--- src/rtl/iq_pkg.sv ---
// iq_pkg: shared entry layout and constants for the issue queue
// and the functional unit it feeds.
package iq_pkg;

    localparam int ENTRY_W = 139;
    localparam int TAG_W   = 6;

    localparam logic [TAG_W-1:0] PHYS_ZERO = '0;

    localparam int F3_MSB   = 138;
    localparam int F3_LSB   = 136;
    localparam int F7_MSB   = 135;
    localparam int F7_LSB   = 129;
    localparam int OPC_MSB  = 128;
    localparam int OPC_LSB  = 122;
    localparam int RD_MSB   = 121;
    localparam int RD_LSB   = 116;
    localparam int RS1_MSB  = 115;
    localparam int RS1_LSB  = 110;
    localparam int RS1V_MSB = 109;
    localparam int RS1V_LSB = 78;
    localparam int RS2_MSB  = 77;
    localparam int RS2_LSB  = 72;
    localparam int RS2V_MSB = 71;
    localparam int RS2V_LSB = 40;
    localparam int IMM_MSB  = 39;
    localparam int IMM_LSB  = 8;
    localparam int ROB_MSB  = 7;
    localparam int ROB_LSB  = 2;
    localparam int FU_MSB   = 1;
    localparam int FU_LSB   = 0;

endpackage

--- src/rtl/iq_select.sv ---
// iq_select: lowest-index priority encoder over the ready
// request vector; slot 0 is the oldest entry.
module iq_select #(
    parameter int DEPTH = 8,
    parameter int IDX_W = $clog2(DEPTH)
) (
    input  logic [DEPTH-1:0] req,
    output logic             found,
    output logic [IDX_W-1:0] idx
);

    // Scan from the top so the lowest set bit is the last writer.
    always_comb begin
        found = 1'b0;
        idx   = '0;
        for (int i = DEPTH - 1; i >= 0; i--) begin
            if (req[i]) begin
                found = 1'b1;
                idx   = IDX_W'(i);
            end
        end
    end

endmodule

--- src/rtl/issue_queue.sv ---
// issue_queue: collapsing in-order-age queue with CDB wakeup,
// oldest-ready select and a registered issue port.
module issue_queue
    import iq_pkg::*;
#(
    parameter int DEPTH = 8,
    localparam int IDX_W = $clog2(DEPTH),
    localparam int CNT_W = $clog2(DEPTH + 1)
) (
    input  logic               clk,
    input  logic               rst,
    input  logic               flush,
    input  logic               dispatch_valid,
    input  logic [ENTRY_W-1:0] dispatch_entry,
    input  logic               dispatch_rs1_ready,
    input  logic               dispatch_rs2_ready,
    output logic               dispatch_ready,
    input  logic               cdb_valid,
    input  logic [TAG_W-1:0]   cdb_tag,
    input  logic [31:0]        cdb_value,
    input  logic               issue_stall,
    output logic               issue_valid,
    output logic [ENTRY_W-1:0] issue_entry,
    output logic [CNT_W-1:0]   occupancy
);

    logic [DEPTH-1:0]              vld_q, vld_d;
    logic [DEPTH-1:0]              r1_q, r1_d;
    logic [DEPTH-1:0]              r2_q, r2_d;
    logic [DEPTH-1:0][ENTRY_W-1:0] ent_q, ent_d;
    logic [CNT_W-1:0]              occ_q, occ_d;
    logic                          iv_q, iv_d;
    logic [ENTRY_W-1:0]            ie_q, ie_d;
    logic [1:0]                    cnt_q, cnt_d;

    logic [DEPTH-1:0]              w_r1, w_r2, req;
    logic [DEPTH-1:0][ENTRY_W-1:0] w_ent;
    logic [ENTRY_W-1:0]            d_ent;
    logic                          d_r1, d_r2;
    logic                          cdb_hit, found, reg_free;
    logic                          do_issue, do_disp;
    logic [IDX_W-1:0]              sel;
    logic [CNT_W-1:0]              wpos;

    assign dispatch_ready = occ_q < CNT_W'(DEPTH);
    assign issue_valid    = iv_q;
    assign issue_entry    = ie_q;
    assign occupancy      = occ_q;

    assign cdb_hit  = cdb_valid && (cdb_tag != PHYS_ZERO);
    assign req      = vld_q & r1_q & r2_q;
    assign reg_free = !iv_q || !issue_stall;
    assign do_issue = found && reg_free;
    assign do_disp  = dispatch_valid && dispatch_ready && !flush;
    assign wpos     = do_issue ? occ_q - 1'b1 : occ_q;

    iq_select #(.DEPTH(DEPTH), .IDX_W(IDX_W)) u_sel (
        .req   (req),
        .found (found),
        .idx   (sel)
    );

    // CDB wakeup of stored slots and of the incoming dispatch.
    always_comb begin
        w_ent = ent_q;
        w_r1  = r1_q;
        w_r2  = r2_q;
        for (int i = 0; i < DEPTH; i++) begin
            if (cdb_hit && !r1_q[i] &&
                ent_q[i][RS1_MSB:RS1_LSB] == cdb_tag) begin
                w_ent[i][RS1V_MSB:RS1V_LSB] = cdb_value;
                w_r1[i] = 1'b1;
            end
            if (cdb_hit && !r2_q[i] &&
                ent_q[i][RS2_MSB:RS2_LSB] == cdb_tag) begin
                w_ent[i][RS2V_MSB:RS2V_LSB] = cdb_value;
                w_r2[i] = 1'b1;
            end
        end
        d_ent = dispatch_entry;
        d_r1  = dispatch_rs1_ready ||
                dispatch_entry[RS1_MSB:RS1_LSB] == PHYS_ZERO;
        d_r2  = dispatch_rs2_ready ||
                dispatch_entry[RS2_MSB:RS2_LSB] == PHYS_ZERO;
        if (cdb_hit && !d_r1 &&
            dispatch_entry[RS1_MSB:RS1_LSB] == cdb_tag) begin
            d_ent[RS1V_MSB:RS1V_LSB] = cdb_value;
            d_r1 = 1'b1;
        end
        if (cdb_hit && !d_r2 &&
            dispatch_entry[RS2_MSB:RS2_LSB] == cdb_tag) begin
            d_ent[RS2V_MSB:RS2V_LSB] = cdb_value;
            d_r2 = 1'b1;
        end
    end

    // Next state: collapse on issue, append dispatch, load issue reg.
    always_comb begin
        vld_d = vld_q;
        r1_d  = w_r1;
        r2_d  = w_r2;
        ent_d = w_ent;
        occ_d = occ_q;
        iv_d  = iv_q;
        ie_d  = ie_q;
        cnt_d = cnt_q;
        if (flush) begin
            vld_d = '0;
            r1_d  = '0;
            r2_d  = '0;
            occ_d = '0;
            iv_d  = 1'b0;
            cnt_d = '0;
        end else begin
            if (do_issue) begin
                for (int i = 0; i < DEPTH - 1; i++) begin
                    if (IDX_W'(i) >= sel) begin
                        vld_d[i] = vld_q[i+1];
                        r1_d[i]  = w_r1[i+1];
                        r2_d[i]  = w_r2[i+1];
                        ent_d[i] = w_ent[i+1];
                    end
                end
                vld_d[DEPTH-1] = 1'b0;
                r1_d[DEPTH-1]  = 1'b0;
                r2_d[DEPTH-1]  = 1'b0;
            end
            if (do_disp) begin
                for (int i = 0; i < DEPTH; i++) begin
                    if (CNT_W'(i) == wpos) begin
                        vld_d[i] = 1'b1;
                        r1_d[i]  = d_r1;
                        r2_d[i]  = d_r2;
                        ent_d[i] = d_ent;
                    end
                end
            end
            occ_d = occ_q + CNT_W'(do_disp) - CNT_W'(do_issue);
            if (do_issue) begin
                ie_d  = {ent_q[sel][ENTRY_W-1:FU_MSB+1], cnt_q};
                iv_d  = 1'b1;
                cnt_d = cnt_q + 2'd1;
            end else if (reg_free) begin
                iv_d = 1'b0;
            end
        end
    end

    // State registers.
    always_ff @(posedge clk or posedge rst) begin
        if (rst) begin
            vld_q <= '0;
            r1_q  <= '0;
            r2_q  <= '0;
            ent_q <= '0;
            occ_q <= '0;
            iv_q  <= 1'b0;
            ie_q  <= '0;
            cnt_q <= '0;
        end else begin
            vld_q <= vld_d;
            r1_q  <= r1_d;
            r2_q  <= r2_d;
            ent_q <= ent_d;
            occ_q <= occ_d;
            iv_q  <= iv_d;
            ie_q  <= ie_d;
            cnt_q <= cnt_d;
        end
    end

endmodule

--- config.mk ---
export PLATFORM = ihp-sg13g2
export DESIGN_NAME = issue_queue
export DESIGN_NICKNAME = d
export VERILOG_FILES = /design/src/rtl/iq_pkg.sv /design/src/rtl/iq_select.sv /design/src/rtl/issue_queue.sv
export SDC_FILE = /design/constraint.sdc
export NUM_CORES = 2
export LEC_CHECK = 0
export BUFFER_PORTS_ARGS = -buffer_cell sg13g2_buf_2
export CORE_ASPECT_RATIO = 0.6
export CORE_MARGIN = 30
export CORE_UTILIZATION = 62
export DETAILED_ROUTE_END_ITERATION = 10
export PLACE_DENSITY = 0.87
export SYNTH_ARGS = -nofsm -noshare
export SYNTH_HDL_FRONTEND = slang
export SYNTH_HIERARCHICAL = 1
export SYNTH_SLANG_ARGS = --single-unit
--- constraint.sdc ---
create_clock -name clk -period 24.5 [get_ports clk]
set_clock_uncertainty 0.1 [all_clocks]
set_input_delay 1.225 -clock clk [delete_from_list [all_inputs] [get_ports clk]]
set_output_delay 1.225 -clock clk [all_outputs]
set_load 0.03 [all_outputs]
==> results.cfg <==
[status]
outcome = finished with violations
violations = max-fanout violations

[job]
cap_violations = 0

[cts]
cts_post_setup_buffers_inserted = 0
post_cts_resized = 0
ctsHtreeMaxLevel = 5
hold_buffers = 0
clock_path_buffers = 4
insertion_delay_ps = 440
root_buffer = sg13g2_buf_16
worst_setup_hold_path_clk_slew_ps = 30
cts_tree = built
cts_inserted_buffers = 208
number_of_sinks_driven_by_the_clock_tree = 1266

[setup_path]
regToRegEndpoint = ent_q[460]
timing.critical_path.fanout_max = 8
crit_path_cell_trace = buf_2 -> nand2_1 -> buf_1 -> nand3b_1 -> a221oi_1 -> and2_1 -> buf_1 -> buf_1 -> buf_1 -> nor2b_1 -> nor3_1
r2r_slack_ps = 20360
arrival_time_reported_for_the_critical_path_endpoint_ps = 4500
crit_top_cell = sg13g2_buf_1
worstPathRequired_ps = 24720
worst-r2r-cell-count = 13
slowest_stage = sg13g2_a221oi_1
critPathBufInv = 5
timing.critical_path.slowest_cell_delay_ps = 1030
criticalPathCategory = primary input to register
worst_setup_path_end_kind = register
critPathTopFamily = buffers and inverters
cp_startpoint_kind = primary input
reg2reg_from = r2_q[1]

[pwr]
power_density_nw_per_um2 = 44.8
finalPower_mw = 6.53
total_leakage_power_nw = 5770
worst_ir_drop_vdd_mv = 0.875

[placement]
place_congestion = 0.531
placed_standard_cell_area_um2 = 136000
io_buffers = 327
detailedPlacementHpwl_mm = 269
placement.setup.worst_slack_ps = 19880
placed_cells_incl_taps = 7844

[routing]
drt-metal2-wl_mm = 152
violation_count_after_the_first_detailed_route_iteration = 5793
route.metal4.wl_mm = 30.8
routed-via-count = 64731
metal3_wirelength_mm = 176
route.final.wire_length_mm = 363
drt_pass1_iterations = 7
detail_route.wl_per_cell_um = 45.0
vias_per_cell = 8.04
routed.top_layer = Metal5
drc_errors = 0
final_antenna_net_count = 0

[yosys]
postSynthCellCount = 7349
synthDistinctLibCells = 39
synth_area_leaders = sg13g2_dfrbpq_1 (45%), sg13g2_mux2_1 (19%), sg13g2_o21ai_1 (6.1%)
synth.largest_area_cell = sg13g2_dfrbpq_1
synth_top_area_share = 0.451
seq_area_frac_synth = 0.451
yosysMostFrequentCell = sg13g2_mux2_1
synth_nets = 7534
yosysWarningCount = 4
synth.ff_latch_count = 1266
yosys_most_used_dff = sg13g2_dfrbpq_1
ys_top_cells_by_count = sg13g2_mux2_1 (1403), sg13g2_dfrbpq_1 (1266), sg13g2_o21ai_1 (918), sg13g2_nand2_1 (755), sg13g2_a22oi_1 (663)
synth.cell_area_um2 = 137000
syn_area_per_cell_um2 = 18.7

[die]
die_w_um = 668
tap_count = 0
core_area_um2 = 220000
initial_core_util = 0.624
num_rows = 96
die_y_um = 425
ios = 330
fp.dieArea_um2 = 284000

[layout]
final_util = 0.662
finish.instance_area_um2 = 146000
post_route_cells_drive_above_1_share = 0.0702
nets = 8239
syn2layout_area_growth_pct = 6.11
fillerInstances = 9742
instances_no_fill = 8055

[worst_hold_path]
hold_path.class = register to register
hold_depth = 2
worstHoldStart = issue_entry[29]
min_to = issue_entry[29]

[global_route]
globalRoute.totalOverflow = 0
first_global_vias = 63182
grt_usage = 0.158
grt_antenna_before_repair = 2
grt_max_degree = 17
grt_first_pass_wirelength_mm = 523

[sta]
setup_viol_count_final = 0
endpoints_failing_hold = 0
slew_viol_final = 0
min_period_ps = 4280
finalCritPeriodShare = 0.175
worst_pin_slew_ps = 1350
timing.slew.headroom = 0.461
setup_total_negative_slack_ps = 0
fin_hold_ws_ps = 178
setup_ws_ps = 20220
drv_fanout = 1
clock.fmax_mhz = 234
rsz0062_at_grt = no
[kinds of logic after synthesis]
kind of cell / share of synthesized area
mux: 0.220
buf+inv: 0.0916
compound gates: 0.127
xor+xnor: 0.0119
simple gates: 0.0984
flops: 0.451
[state kept, by name, indices dropped and copies added, names as in the netlist]
| name | flops |
|---|---|
| cnt_q | 2 |
| ent_q | 1096 |
| issue_entry | 139 |
| issue_valid | 1 |
| occupancy | 4 |
| r1_q | 8 |
| r2_q | 8 |
| vld_q | 8 |
[worst max path at each step]
stage	from	to	slack [ps]	cells after the start
after CTS	issue_stall	ent_q[460]	20430	11
after floorplan	rst	cnt_q[0]	1790	1
final	issue_stall	ent_q[460]	20220	11
after global routing	issue_stall	ent_q[460]	20170	11
after detailed placement	issue_stall	ent_q[163]	19880	13
after global placement	issue_stall	ent_q[461]	19870	11
[power by group]
| part | switching [mW] | total (mW) | internal [mW] |
|---|---|---|---|
| Combinational | 0.471 | 1.02 | 0.545 |
| Clock | 0.664 | 1.92 | 1.25 |
| Sequential | 0.207 | 3.60 | 3.39 |
[placed cells by master, fill, tap and decap left out, drive strengths merged]
| cell type | Yosys | layout |
|---|---|---|
| dfrbpq | 1266 | 1266 |
| and3 | 9 | 9 |
| and4 | 5 | 5 |
| mux2 | 1403 | 1403 |
| inv | 39 | 39 |
| antennanp | 0 | 1 |
| a21o | 27 | 27 |
| a221oi | 28 | 28 |
| or3 | 1 | 1 |
| nand4 | 7 | 7 |
| nand2 | 757 | 757 |
| buf | 970 | 1675 |
| nand3b | 5 | 5 |
| or2 | 2 | 2 |
| and2 | 6 | 6 |
| mux4 | 124 | 124 |
| nand2b | 235 | 235 |
| o21ai | 918 | 918 |
| nand3 | 27 | 27 |
| a21oi | 130 | 130 |
| xnor2 | 4 | 4 |
| nor4 | 36 | 36 |
| nor3 | 172 | 172 |
| nor2 | 288 | 288 |
| a22oi | 663 | 663 |
| nor2b | 118 | 118 |
| xor2 | 109 | 109 |
[routing by layer]
metal,vias to the layer above,GRT usage
Metal2,31317,0.340
Metal4,276,0.0153
Metal5,-,0.00359
Metal3,4469,0.278
Metal1,28669,-
[final cells by class]
type	count	area [um2]	area share
Multi-Input combinational cell	5074	62800	0.431
Timing Repair Buffer	1465	11200	0.0770
Clock buffer	210	9530	0.0653
Antenna cell	1	5.44	0.0000373
Sequential cell	1266	62000	0.425
Inverter	39	225	0.00154
[worst register-to-register path, delay by kind of cell (launching register included)]
kind | cells | stage delay [ps]
AND/OR/NAND/NOR | 8 | 1510
buffers and inverters | 4 | 1120
AO/OA/AOI/OAI | 1 | 1030
flip-flops | 1 | 260
(Power assumes the default switching activity.)
